--- src/rtl/boot_release_ctrl_if.sv ---
// Boot/reset handshake bundle between the reset sequencer and the release controller.
interface boot_release_ctrl_if;
   logic       srstn_i;
   logic       mem_repair_done_i;
   logic       run_stall_i;
   logic       a0_bypass_i;
   logic       core_rst_o;
   logic       fetch_en_o;
   logic       boot_addr_sel_o;
   logic       boot_err_o;
   logic [2:0] boot_state_o;
   logic [7:0] release_cnt_o;

   // Sequencer side: drives the boot levels, observes the core-side controls.
   modport master (
      output srstn_i, mem_repair_done_i, run_stall_i, a0_bypass_i,
      input  core_rst_o, fetch_en_o, boot_addr_sel_o, boot_err_o,
      input  boot_state_o, release_cnt_o
   );

   // Controller side.
   modport slave (
      input  srstn_i, mem_repair_done_i, run_stall_i, a0_bypass_i,
      output core_rst_o, fetch_en_o, boot_addr_sel_o, boot_err_o,
      output boot_state_o, release_cnt_o
   );
endinterface

--- src/rtl/boot_release_ctrl.sv ---
// Core reset release / fetch enable controller. Synchronises the boot levels,
// orders reset release behind memory repair, holds core reset for a fixed
// window, gates fetch on run_stall and flags a repair timeout.
module boot_release_ctrl #(
   parameter int unsigned SYNC_STAGES    = 2,
   parameter int unsigned HOLD_CYCLES    = 16,
   parameter int unsigned REPAIR_TIMEOUT = 1024
) (
   input logic               clk_i,
   input logic               rst_i,
   boot_release_ctrl_if.slave bus
);

   localparam int unsigned CNT_SPAN = (HOLD_CYCLES > REPAIR_TIMEOUT) ? HOLD_CYCLES : REPAIR_TIMEOUT;
   localparam int unsigned CNT_W    = $clog2(CNT_SPAN) + 1;
   localparam int unsigned REL_W    = 8;
   localparam int unsigned ST_W     = 3;

   localparam logic [CNT_W-1:0] HOLD_LAST    = CNT_W'(HOLD_CYCLES - 1);
   localparam logic [CNT_W-1:0] TIMEOUT_LAST = CNT_W'(REPAIR_TIMEOUT - 1);
   localparam logic [REL_W-1:0] REL_MAX      = '1;

   localparam logic [ST_W-1:0] ST_WAIT_SYS    = 3'd0;
   localparam logic [ST_W-1:0] ST_WAIT_REPAIR = 3'd1;
   localparam logic [ST_W-1:0] ST_HOLD        = 3'd2;
   localparam logic [ST_W-1:0] ST_WAIT_RUN    = 3'd3;
   localparam logic [ST_W-1:0] ST_RUN         = 3'd4;
   localparam logic [ST_W-1:0] ST_STALL       = 3'd5;
   localparam logic [ST_W-1:0] ST_ERROR       = 3'd6;

   logic [SYNC_STAGES-1:0] sync_srstn, sync_repair, sync_stall;
   logic                   s_srstn, s_repair, s_stall;

   logic [ST_W-1:0]  state_q, state_nxt;
   logic [CNT_W-1:0] cnt_q, cnt_nxt;
   logic [REL_W-1:0] rel_q, rel_nxt;
   logic             err_q, err_nxt;
   logic             sel_q, sel_nxt;
   logic             core_rst_q, core_rst_nxt;
   logic             fetch_en_q, fetch_en_nxt;

   // Multi-flop synchronisers for the asynchronous boot levels.
   always_ff @(posedge clk_i) begin
      if (rst_i) begin
         sync_srstn  <= '0;
         sync_repair <= '0;
         sync_stall  <= '0;
      end else begin
         sync_srstn  <= {sync_srstn[SYNC_STAGES-2:0],  bus.srstn_i};
         sync_repair <= {sync_repair[SYNC_STAGES-2:0], bus.mem_repair_done_i};
         sync_stall  <= {sync_stall[SYNC_STAGES-2:0],  bus.run_stall_i};
      end
   end

   assign s_srstn  = sync_srstn[SYNC_STAGES-1];
   assign s_repair = sync_repair[SYNC_STAGES-1];
   assign s_stall  = sync_stall[SYNC_STAGES-1];

   // State, counters and registered outputs.
   always_ff @(posedge clk_i) begin
      if (rst_i) begin
         state_q    <= ST_WAIT_SYS;
         cnt_q      <= '0;
         rel_q      <= '0;
         err_q      <= 1'b0;
         sel_q      <= 1'b0;
         core_rst_q <= 1'b1;
         fetch_en_q <= 1'b0;
      end else begin
         state_q    <= state_nxt;
         cnt_q      <= cnt_nxt;
         rel_q      <= rel_nxt;
         err_q      <= err_nxt;
         sel_q      <= sel_nxt;
         core_rst_q <= core_rst_nxt;
         fetch_en_q <= fetch_en_nxt;
      end
   end

   // Next-state logic; outputs are decoded from the next state so they
   // register in the same cycle as the state they belong to.
   always_comb begin
      state_nxt = state_q;
      cnt_nxt   = '0;
      rel_nxt   = rel_q;
      err_nxt   = err_q;
      sel_nxt   = sel_q;

      if (!s_srstn) begin
         state_nxt = ST_WAIT_SYS;
      end else begin
         case (state_q)
            ST_WAIT_SYS:    state_nxt = ST_WAIT_REPAIR;
            ST_WAIT_REPAIR: begin
               if (s_repair) begin
                  state_nxt = ST_HOLD;
               end else if (cnt_q == TIMEOUT_LAST) begin
                  state_nxt = ST_ERROR;
                  err_nxt   = 1'b1;
               end else begin
                  cnt_nxt = cnt_q + CNT_W'(1);
               end
            end
            ST_HOLD: begin
               if (!s_repair) begin
                  state_nxt = ST_WAIT_REPAIR;
               end else if (cnt_q == HOLD_LAST) begin
                  state_nxt = ST_WAIT_RUN;
                  sel_nxt   = bus.a0_bypass_i;
                  if (rel_q != REL_MAX) rel_nxt = rel_q + REL_W'(1);
               end else begin
                  cnt_nxt = cnt_q + CNT_W'(1);
               end
            end
            ST_WAIT_RUN:    if (!s_stall) state_nxt = ST_RUN;
            ST_RUN:         if (s_stall)  state_nxt = ST_STALL;
            ST_STALL:       if (!s_stall) state_nxt = ST_RUN;
            ST_ERROR:       state_nxt = ST_ERROR;
            default:        state_nxt = ST_WAIT_SYS;
         endcase
      end

      core_rst_nxt = (state_nxt == ST_WAIT_SYS) || (state_nxt == ST_WAIT_REPAIR) ||
                     (state_nxt == ST_HOLD)     || (state_nxt == ST_ERROR);
      fetch_en_nxt = (state_nxt == ST_RUN);
   end

   assign bus.core_rst_o      = core_rst_q;
   assign bus.fetch_en_o      = fetch_en_q;
   assign bus.boot_addr_sel_o = sel_q;
   assign bus.boot_err_o      = err_q;
   assign bus.boot_state_o    = state_q;
   assign bus.release_cnt_o   = rel_q;

endmodule

--- src/flat_wrapper.sv ---
// flat-port wrapper written by rule: the top's interface ports become plain ports
module boot_release_ctrl_flat 
#(
   parameter int unsigned SYNC_STAGES    = 2,
   parameter int unsigned HOLD_CYCLES    = 16,
   parameter int unsigned REPAIR_TIMEOUT = 1024
)
  (clk_i, rst_i, bus_srstn_i, bus_mem_repair_done_i, bus_run_stall_i, bus_a0_bypass_i, bus_core_rst_o, bus_fetch_en_o, bus_boot_addr_sel_o, bus_boot_err_o, bus_boot_state_o, bus_release_cnt_o);
  boot_release_ctrl_if bus_i ();
  input logic clk_i;
  input logic rst_i;
  input wire logic [$bits(bus_i.srstn_i)-1:0] bus_srstn_i;
  input wire logic [$bits(bus_i.mem_repair_done_i)-1:0] bus_mem_repair_done_i;
  input wire logic [$bits(bus_i.run_stall_i)-1:0] bus_run_stall_i;
  input wire logic [$bits(bus_i.a0_bypass_i)-1:0] bus_a0_bypass_i;
  output wire logic [$bits(bus_i.core_rst_o)-1:0] bus_core_rst_o;
  output wire logic [$bits(bus_i.fetch_en_o)-1:0] bus_fetch_en_o;
  output wire logic [$bits(bus_i.boot_addr_sel_o)-1:0] bus_boot_addr_sel_o;
  output wire logic [$bits(bus_i.boot_err_o)-1:0] bus_boot_err_o;
  output wire logic [$bits(bus_i.boot_state_o)-1:0] bus_boot_state_o;
  output wire logic [$bits(bus_i.release_cnt_o)-1:0] bus_release_cnt_o;
  assign bus_i.srstn_i = bus_srstn_i;
  assign bus_i.mem_repair_done_i = bus_mem_repair_done_i;
  assign bus_i.run_stall_i = bus_run_stall_i;
  assign bus_i.a0_bypass_i = bus_a0_bypass_i;
  assign bus_core_rst_o = bus_i.core_rst_o;
  assign bus_fetch_en_o = bus_i.fetch_en_o;
  assign bus_boot_addr_sel_o = bus_i.boot_addr_sel_o;
  assign bus_boot_err_o = bus_i.boot_err_o;
  assign bus_boot_state_o = bus_i.boot_state_o;
  assign bus_release_cnt_o = bus_i.release_cnt_o;
  boot_release_ctrl #(.SYNC_STAGES(SYNC_STAGES), .HOLD_CYCLES(HOLD_CYCLES), .REPAIR_TIMEOUT(REPAIR_TIMEOUT)) u_core (.clk_i(clk_i), .rst_i(rst_i), .bus(bus_i));
endmodule
--- config.mk ---
export PLATFORM = asap7
export DESIGN_NAME = boot_release_ctrl_flat
export DESIGN_NICKNAME = d
export VERILOG_FILES = /design/src/rtl/boot_release_ctrl_if.sv /design/src/rtl/boot_release_ctrl.sv /design/src/flat_wrapper.sv
export SDC_FILE = /design/constraint.sdc
export NUM_CORES = 1
export LEC_CHECK = 0
export BUFFER_PORTS_ARGS = -buffer_cell BUFx2_ASAP7_75t_R
export CAP_MARGIN = 10
export CORE_AREA = 1 1 7.3 8.1
export CORNER = WC
export CTS_BUF_LIST = BUFx4_ASAP7_75t_R BUFx8_ASAP7_75t_R
export DETAILED_ROUTE_END_ITERATION = 8
export DIE_AREA = 0 0 8.3 9.1
export MAX_ROUTING_LAYER = M5
export PLACE_DENSITY = 0.83
export SYNTH_ARGS = -nofsm -noshare
export SYNTH_HDL_FRONTEND = slang
export SYNTH_SLANG_ARGS = --single-unit
--- constraint.sdc ---
# times in ps, capacitances in fF
create_clock -name clk_i -period 410 [get_ports clk_i]
set_clock_uncertainty 20 [all_clocks]
set_input_delay 82 -clock clk_i [delete_from_list [all_inputs] [get_ports clk_i]]
set_output_delay 82 -clock clk_i [all_outputs]
set_load 0.5 [all_outputs]
==> results.sh, run 1 <==
export IMPL_layout_nets=231
export IMPL_initialDrtViolationCount=16
export IMPL_cts_path_max_buffers=2
export IMPL_grt_start_max_net_pins=11
export IMPL_fmax_mhz=2390
export IMPL_synth_seq_cells=32
export IMPL_crit_family="simple AND/OR/NAND/NOR gates"
export IMPL_core_area_um2=44.0
export IMPL_multi_input_area_um2=11.2
export IMPL_yosys_area_share_simple_pct=32.0
export IMPL_cts_max_level=2
export IMPL_grt_ovfl_total=0
export IMPL_io_buffers=20
export IMPL_postLayoutCoreUtil_pct=63.7
export IMPL_synthAdderAreaFrac_pct=0
export IMPL_path_buf_inv=0
export IMPL_slowest_stage="OR5x1"
export IMPL_finalSetupViolCount=3
export IMPL_grt_pass1_vias=1517
export IMPL_cp_cell_sequence="OR5x1, OR3x1, OR3x1, OR4x1, AOI221x1"
export IMPL_hold_violations=0
export IMPL_tightestPinTransition_ps=91.9
export IMPL_syn_inst=171
export IMPL_dpl_worst_slack_ps=-9.36
export IMPL_wl_per_cell_um=1.30
export IMPL_cpPeakStageDelay_ps=96
export IMPL_seqCellArea_um2=9.33
export IMPL_whs_ps=11.5
export IMPL_run_status="finished with violations"
export IMPL_violations="negative setup slack"
export IMPL_clk_pin_slew_ps=30
export IMPL_dp_hpwl_um=288
export IMPL_ant_nets=0
export IMPL_critical_path_class="reg2reg"
export IMPL_crit_fanout=4
export IMPL_die_h_um=9.10
export IMPL_synth_seq_area_share_pct=42.0
export IMPL_drive_gt1_share_pct=42.5
export IMPL_netlist_area_um2=22.2
export IMPL_synth_warnings=1
export IMPL_drcViolationCount=0
export IMPL_layout_setup_ws_ps=-7.97
export IMPL_required_ps=444
export IMPL_cp_common_cell="OR3x1"
export IMPL_gp_congestion=0.547
export IMPL_fin_crit_ps=418
export IMPL_final_common_cell="BUFx2"
export IMPL_ioPinCount=21
export IMPL_drv_cap=0
export IMPL_die_width_um=8.30
export IMPL_place_area_um2=26.9
export IMPL_final_cell_mix="BUFx2, DFFHQNx1, INVx1, AND2x2, AND3x1"
export IMPL_syn_nets=177
export IMPL_diodes=0
export IMPL_grt_usage_pct=8.52
export IMPL_cts_tree="done"
export IMPL_avgSynthCellArea_um2=0.130
export IMPL_rsz0062_at_grt="yes"
export IMPL_num_fill_cells=224
export IMPL_grt_first_pass_wirelength_um=623
export IMPL_slew_limit_headroom_pct=71.3
export IMPL_crit_arrival_ps=452
export IMPL_wl_m4_um=22
export IMPL_ir_drop_mv=1.13
export IMPL_vias_per_cell=5.79
export IMPL_synth_compound_area_share_pct=14.6
export IMPL_hold_path_class="in2reg"
export IMPL_power_density_nw_per_um2=4510
export IMPL_synth_comb_area_leader="simple AND/OR/NAND/NOR gates"
export IMPL_fp_row_count=26
export IMPL_area_growth_pct=26.1
export IMPL_endpoint_kind="flop"
export IMPL_leakagePower_nw=381
export IMPL_firstDrtPassIters=2
export IMPL_clkSinkCount=32
export IMPL_vias=1609
export IMPL_drt_wl_total_um=361
export IMPL_synthDistinctLibCells=28
export IMPL_timing_final_crit_share_pct=102
export IMPL_start_util_pct=50.5
export IMPL_report_final_slew_viol_count=0
export IMPL_clock_root_buffer="BUFx4"
export IMPL_dr_wl_m3_um=178
export IMPL_crit_path_start_kind="flop"
export IMPL_clock_latency_ps=78
export IMPL_final_area_um2=28.0
export IMPL_yosys_area_share_xor_xnor_pct=3.61
export IMPL_m2_length_um=145
export IMPL_cts_made_buffers=5
export IMPL_die_area_um2=75.5
kinds of logic after synthesis:
group | Yosys count
xor+xnor | 5
simple gates | 74
buf+inv | 33
compound gates | 27
flops | 32
final timing paths:
path	start	to	slack, ps	cells past startpoint
worst max-delay path	u_core.cnt_q[4]	u_core.cnt_q[10]	-8	5
worst min-delay path	bus_run_stall_i	u_core.sync_stall[0]	12	2
worst max register to register	u_core.cnt_q[4]	u_core.cnt_q[10]	-8	5
worst min register to register	u_core.sync_repair[0]	u_core.sync_repair[1]	49	1
per-layer routing:
layer / global-route usage [%] / share of wire [%] / vias to the layer above
M1: - / - / 684
M2: 13.7 / 40 / 849
M3: 13.3 / 49 / 57
M4: 2.22 / 6.1 / 19
M5: 2.56 / 4.2 / 0
M6: - / 0 / 0
M7: - / 0 / -
repair_timing:
item / 4_1_cts / 5_1_grt
setup buffers: 2 / 2
gates resized for setup: 1 / 1
setup endpoints to repair: 8 / 13
hold buffers: 0 / 0
pin swaps: 4 / 9
stage by stage:
step / TNS, ps / power, mW / std cells
after floorplan: -185 / 0.0794 / 171
after global placement: -20.3 / 0.0806 / 266
after detailed placement: -56.2 / 0.0807 / 266
after CTS: -10.6 / 0.127 / 276
after global routing: -52.7 / 0.129 / 278
final: -17.3 / 0.126 / 278
synthesized netlist by cell type:
library cell	count	area (um^2)
NOR2x1	8	0.700
OA211x2	3	0.350
NAND2x1	10	0.875
DFFHQNx1	32	9.33
AND2x2	13	1.14
OR3x1	7	0.612
OR4x1	7	0.714
AOI221x1	1	0.204
NOR3x1	3	0.481
AOI211x1	3	0.525
AND3x1	12	1.05
NAND3x1	2	0.321
AND5x1	1	0.117
XOR2x2	2	0.321
OR5x1	1	0.117
INVx2	2	0.117
OAI21x1	5	0.583
AO221x1	1	0.146
INVx1	23	1.01
AOI21x1	4	0.467
AO32x1	1	0.117
AO21x1	5	0.437
OA21x2	4	0.408
AND4x1	7	0.714
OR2x2	3	0.262
BUFx3	1	0.0875
BUFx2	7	0.510
XNOR2x2	3	0.481
area by class of cell:
type	count	share of cell area, %
inverter	25	4.01
sequential	32	33.3
clock buffer	6	2.45
multi-input combinational	106	39.9
clock inverter	2	0.417
tap	52	5.42
timing repair buffer	55	14.4
registers in the layout, summed over array words and instances, names as in the netlist, 2 cells and up:
name	count
u_core.bus.release_cnt_o	8
u_core.cnt_q	11
u_core.sync_srstn	2
u_core.sync_repair	2
u_core.bus.boot_state_o	3
u_core.sync_stall	2
power by group:
group	leakage, nW	switching [mW]	internal [mW]
clock network	13.0	0.0238	0.0246
registers	82.7	0.000502	0.0731
logic	286	0.00213	0.00183
(Power assumes the default switching activity.)
==> inputs of run 2 (changes only) <==
--- a/config.mk
+++ b/config.mk
@@ -13,7 +13,7 @@
 export DETAILED_ROUTE_END_ITERATION = 8
 export DIE_AREA = 0 0 8.3 9.1
 export MAX_ROUTING_LAYER = M5
-export PLACE_DENSITY = 0.83
+export PLACE_DENSITY = 0.79
 export SYNTH_ARGS = -nofsm -noshare
 export SYNTH_HDL_FRONTEND = slang
 export SYNTH_SLANG_ARGS = --single-unit
==> run 2 against run 1 <==
  * Sequential power is essentially flat
  * Largest cell class unchanged
  * The run now ends clean
  * Die area is the same
  * Flip-flop and latch count is the same
  * Critical path depth grew 1
  * Core utilization grew 2.3 points
  * Critical path type unchanged
  * Largest power group unchanged
  * Final cell count grew 3.6%
  * Worst hold slack gained 1.6 ps
  * Sequential share of layout area shrank 1.2 points
==> results.sh, run 2 (synthesis results as in run 1) <==
export IMPL_core_area_um2=44.0
export IMPL_fin_crit_ps=408
export IMPL_cts_path_max_buffers=2
export IMPL_crit_path_start_kind="flop"
export IMPL_gp_congestion=0.601
export IMPL_die_width_um=8.30
export IMPL_clock_latency_ps=78
export IMPL_clk_pin_slew_ps=28
export IMPL_crit_fanout=4
export IMPL_finalSetupViolCount=0
export IMPL_cpPeakStageDelay_ps=90
export IMPL_endpoint_kind="flop"
export IMPL_diodes=0
export IMPL_grt_pass1_vias=1648
export IMPL_fmax_mhz=2450
export IMPL_clkSinkCount=32
export IMPL_report_final_slew_viol_count=0
export IMPL_grt_usage_pct=8.70
export IMPL_wl_m4_um=33
export IMPL_required_ps=447
export IMPL_grt_start_max_net_pins=10
export IMPL_place_area_um2=27.0
export IMPL_dr_wl_m3_um=214
export IMPL_path_buf_inv=1
export IMPL_final_common_cell="BUFx2"
export IMPL_dpl_worst_slack_ps=-11.3
export IMPL_drv_cap=0
export IMPL_vias=1673
export IMPL_cts_tree="done"
export IMPL_use_m2_pct=11.9
export IMPL_layout_setup_ws_ps=1.86
export IMPL_timing_final_crit_share_pct=99.5
export IMPL_drcViolationCount=0
export IMPL_hold_path_class="in2reg"
export IMPL_combPwrFrac_pct=3.6
export IMPL_cp_cell_sequence="OR5x1, BUFx3, NOR3x2, AO21x1, AND3x1, AO32x1"
export IMPL_slew_limit_headroom_pct=69.8
export IMPL_area_growth_pct=30.7
export IMPL_dp_hpwl_um=305
export IMPL_clockPowerShare_pct=40.2
export IMPL_grt_util_m3_pct=15.5
export IMPL_slowest_stage="OR5x1"
export IMPL_num_fill_cells=226
export IMPL_largest_reg_flops=11
export IMPL_p_seq_share_pct=56.2
export IMPL_critical_path_class="reg2reg"
export IMPL_initialDrtViolationCount=13
export IMPL_die_area_um2=75.5
export IMPL_final_area_um2=29.0
export IMPL_hold_buffers=0
export IMPL_ant_nets=0
export IMPL_ir_drop_mv=1.16
export IMPL_crit_arrival_ps=445
export IMPL_power_density_nw_per_um2=4520
export IMPL_rsz0062_at_grt="yes"
export IMPL_busiest_layer="M3"
export IMPL_cts_made_buffers=5
export IMPL_swShare_pct=19.2
export IMPL_power_uw=131
export IMPL_cts_max_level=2
export IMPL_start_util_pct=50.5
export IMPL_run_status="completed"
export IMPL_top_register="u_core.cnt_q"
export IMPL_final_cell_mix="BUFx2, DFFHQNx1, INVx1, AND2x2, AND3x1"
export IMPL_drive_gt1_share_pct=45.3
export IMPL_vias_per_cell=5.81
export IMPL_hold_violations=0
export IMPL_layout_nets=241
export IMPL_firstDrtPassIters=3
export IMPL_m2_length_um=141
export IMPL_leakagePower_nw=404
export IMPL_wl_per_cell_um=1.39
export IMPL_power_net_switching_uw=25.2
export IMPL_tightestPinTransition_ps=96.6
export IMPL_fp_row_count=26
export IMPL_use_m4_pct=2.83
export IMPL_grt_ovfl_total=0
export IMPL_ioPinCount=21
export IMPL_grt_first_pass_wirelength_um=645
export IMPL_crit_family="simple AND/OR/NAND/NOR gates"
export IMPL_internal_power_uw=106
export IMPL_die_h_um=9.10
export IMPL_clock_root_buffer="BUFx4"
export IMPL_io_buffers=20
export IMPL_drt_wl_total_um=401
run 2: area by class of cell:
class                           count  area [um^2]  area share, %
Clock buffer                        8        0.889           3.07
Sequential cell                    32         9.33           32.2
Multi-Input combinational cell    106         11.3           39.0
Tap cell                           52         1.52           5.23
Timing Repair Buffer               65         4.84           16.7
Inverter                           25         1.12           3.87
run 2: per-stage QoR:
| stage | hold WS (ps) | utilization [%] | TNS [ps] | std cells |
|---|---|---|---|---|
| final | 13.1 | 66.0 | 0 | 288 |
| after floorplan | 51.7 | - | -185 | 171 |
| after CTS | 12.1 | 64.4 | -0.0851 | 280 |
| after global routing | 9.99 | 66.0 | -45.0 | 288 |
| after detailed placement | 52.8 | 61.3 | -67.0 | 267 |
| after global placement | 51.7 | 61.3 | -10.7 | 267 |
run 2: per-layer routing:
metal  vias to the layer above  share of wire (%)
M4                          16                8.2
M1                         703                  -
M2                         878                 35
M6                           0                  0
M5                           0                3.0
M7                           -                  0
M3                          76                 53
run 2: power groups by stage:
stage / logic [mW] / registers [mW] / clock network, mW
4_1_cts: 0.00461 / 0.0737 / 0.0532
5_1_grt: 0.00492 / 0.0737 / 0.0554
3_3_place_gp: 0.00434 / 0.0764 / 0
2_1_floorplan: 0.00309 / 0.0763 / 0
6_report: 0.00474 / 0.0737 / 0.0527
3_5_place_dp: 0.00438 / 0.0764 / 0
run 2: repair_timing:
action | 4_1_cts | 5_1_grt
endpoints found under the setup margin | 11 | 13
setup buffers | 5 | 8
pin swaps | 10 | 14
endpoints found under the hold margin | 0 | 0
resized for setup | 3 | 1
run 2: worst paths after layout:
kind                            slack, ps                    end  depth (start not counted)                   from
worst max-delay path                    2  u_core.bus.core_rst_o                          6        u_core.cnt_q[0]
worst min register to register         49  u_core.sync_repair[1]                          1  u_core.sync_repair[0]
worst max register to register          2  u_core.bus.core_rst_o                          6        u_core.cnt_q[0]
worst min-delay path                   13   u_core.sync_srstn[0]                          2            bus_srstn_i
==> inputs of run 3 (changes only) <==
--- a/config.mk
+++ b/config.mk
@@ -13,7 +13,7 @@
 export DETAILED_ROUTE_END_ITERATION = 8
 export DIE_AREA = 0 0 8.3 9.1
 export MAX_ROUTING_LAYER = M5
-export PLACE_DENSITY = 0.79
+export PLACE_DENSITY = 0.77
 export SYNTH_ARGS = -nofsm -noshare
 export SYNTH_HDL_FRONTEND = slang
 export SYNTH_SLANG_ARGS = --single-unit
==> run 3 against run 2 <==
  * The flow now finishes with violations (negative setup slack)
  * First-iteration DRC count grew 100%
  * Register-to-register slack worse by 14 ps
  * Maximum frequency down 3.2%
  * Global-route usage increased by 0.77 points
  * Sequential power about the same
  * Flip-flop and latch count unchanged
  * Design area fell by 1.6%
  * Critical path type unchanged
  * Highest routed layer unchanged
==> results.sh, run 3 (synthesis results as in run 1) <==
export IMPL_timing_reg2reg_worst_path_depth=5
export IMPL_swShare_pct=19.9
export IMPL_violations="negative setup slack"
export IMPL_final_common_cell="BUFx2"
export IMPL_crit_fanout=4
export IMPL_wl_per_cell_um=1.47
export IMPL_cts_path_max_buffers=2
export IMPL_vias_per_cell=5.89
export IMPL_cts_made_buffers=5
export IMPL_endpoint_kind="flop"
export IMPL_m2_length_um=140
export IMPL_clock_latency_ps=78
export IMPL_rsz0062_at_grt="yes"
export IMPL_layout_nets=234
export IMPL_fmax_mhz=2370
export IMPL_critical_path_class="reg2reg"
export IMPL_start_util_pct=50.5
export IMPL_die_width_um=8.30
export IMPL_final_cell_mix="BUFx2, DFFHQNx1, INVx1, AND2x2, AND3x1"
export IMPL_p_seq_share_pct=55.6
export IMPL_grt_usage_pct=9.46
export IMPL_top_register="u_core.cnt_q"
export IMPL_crit_path_start_kind="flop"
export IMPL_area_growth_pct=28.6
export IMPL_grt_first_pass_wirelength_um=687
export IMPL_leakagePower_nw=393
export IMPL_layout_setup_ws_ps=-11.7
export IMPL_slew_limit_headroom_pct=72.2
export IMPL_clk_pin_slew_ps=29
export IMPL_wl_m4_um=23
export IMPL_cts_tree="done"
export IMPL_grt_start_max_net_pins=11
export IMPL_crit_arrival_ps=455
export IMPL_postLayoutCoreUtil_pct=64.9
export IMPL_worstHoldPathCells=2
export IMPL_internal_power_uw=106
export IMPL_gp_congestion=0.620
export IMPL_largest_reg_flops=11
export IMPL_finalSetupViolCount=2
export IMPL_drive_gt1_share_pct=44.1
export IMPL_whs_ps=7.87
export IMPL_dr_wl_m3_um=234
export IMPL_report_final_slew_viol_count=0
export IMPL_grt_ovfl_total=0
export IMPL_power_net_switching_uw=26.4
export IMPL_initialDrtViolationCount=26
export IMPL_seqCellArea_um2=9.33
export IMPL_required_ps=443
export IMPL_num_fill_cells=227
export IMPL_fin_crit_ps=422
export IMPL_combPwrFrac_pct=3.3
export IMPL_firstDrtPassIters=2
export IMPL_hold_violations=0
export IMPL_diodes=0
export IMPL_clock_root_buffer="BUFx4"
export IMPL_core_area_um2=44.0
export IMPL_power_density_nw_per_um2=4640
export IMPL_timing_final_crit_share_pct=103
export IMPL_ioPinCount=21
export IMPL_run_status="finished with violations"
export IMPL_drv_cap=0
export IMPL_io_buffers=20
export IMPL_tightestPinTransition_ps=89.1
export IMPL_hold_path_class="in2reg"
export IMPL_cts_max_level=2
export IMPL_vias=1654
export IMPL_routed_top_layer="M5"
export IMPL_ir_drop_mv=1.15
export IMPL_dpl_worst_slack_ps=-10.3
export IMPL_grt_pass1_vias=1657
export IMPL_multi_input_area_um2=11.3
export IMPL_drt_wl_total_um=413
export IMPL_fp_row_count=26
export IMPL_dp_hpwl_um=332
export IMPL_ant_nets=0
export IMPL_finalSetupTns_ps=-15.8
export IMPL_drcViolationCount=0
export IMPL_die_h_um=9.10
export IMPL_die_area_um2=75.5
export IMPL_clockPowerShare_pct=41.1
export IMPL_clkSinkCount=32
export IMPL_power_uw=132
[run 3: cell types whose count changed in the layout (fill, tap and decap cells not counted), sizes merged]
| cell | before | now |
|---|---|---|
| BUF | 73 | 65 |
| INV | 25 | 26 |
[run 3: metrics by stage]
stage,instance area [um^2],instances
5_1_grt,28.5,281
3_5_place_dp,26.9,266
6_report,28.5,281
3_3_place_gp,26.9,266
4_1_cts,28.1,277
2_1_floorplan,22.2,171
[run 3: power by group through the flow]
stage | Clock (mW) | Sequential [mW] | Combinational [mW]
after floorplan | 0 | 0.0763 | 0.00309
after global placement | 0 | 0.0764 | 0.00430
after detailed placement | 0 | 0.0764 | 0.00437
after CTS | 0.0547 | 0.0737 | 0.00438
after global routing | 0.0572 | 0.0737 | 0.00456
final | 0.0544 | 0.0737 | 0.00439
[run 3: layout make-up]
cell class / instances / share of cell area, %
multi-input cells: 106 / 39.7
well taps: 52 / 5.31
clock buffers: 7 / 3.01
clock inverters: 1 / 0.255
inverters: 25 / 3.93
flip-flops and latches: 32 / 32.7
repair buffers: 58 / 15.1
[run 3: critical path: stages, from the launching register on]
cell and delay [ps]:
DFFHQNx1 84, OR5x1 92, OR3x1 55, OR3x1 59, OR4x1 61, AOI221x1 27
[run 3: per-layer routing]
layer	track usage, %	vias up
M7	-	-
M6	-	0
M5	2.14	0
M4	2.55	18
M3	17.4	59
M2	12.8	888
M1	-	689
[run 3: worst paths after layout]
path / start / end / slack [ps]
setup reg to reg: u_core.cnt_q[4] / u_core.cnt_q[10] / -12
hold reg to reg: u_core.sync_stall[0] / u_core.sync_stall[1] / 52
setup / recovery: u_core.cnt_q[4] / u_core.cnt_q[10] / -12
hold / removal: rst_i / u_core.sync_stall[1] / 8
[run 3: timing repair]
item	CTS	global route
gates resized for setup	0	4
setup buffers	3	4
endpoints found under the setup margin	8	15
pin swaps	2	4
hold buffers	0	0
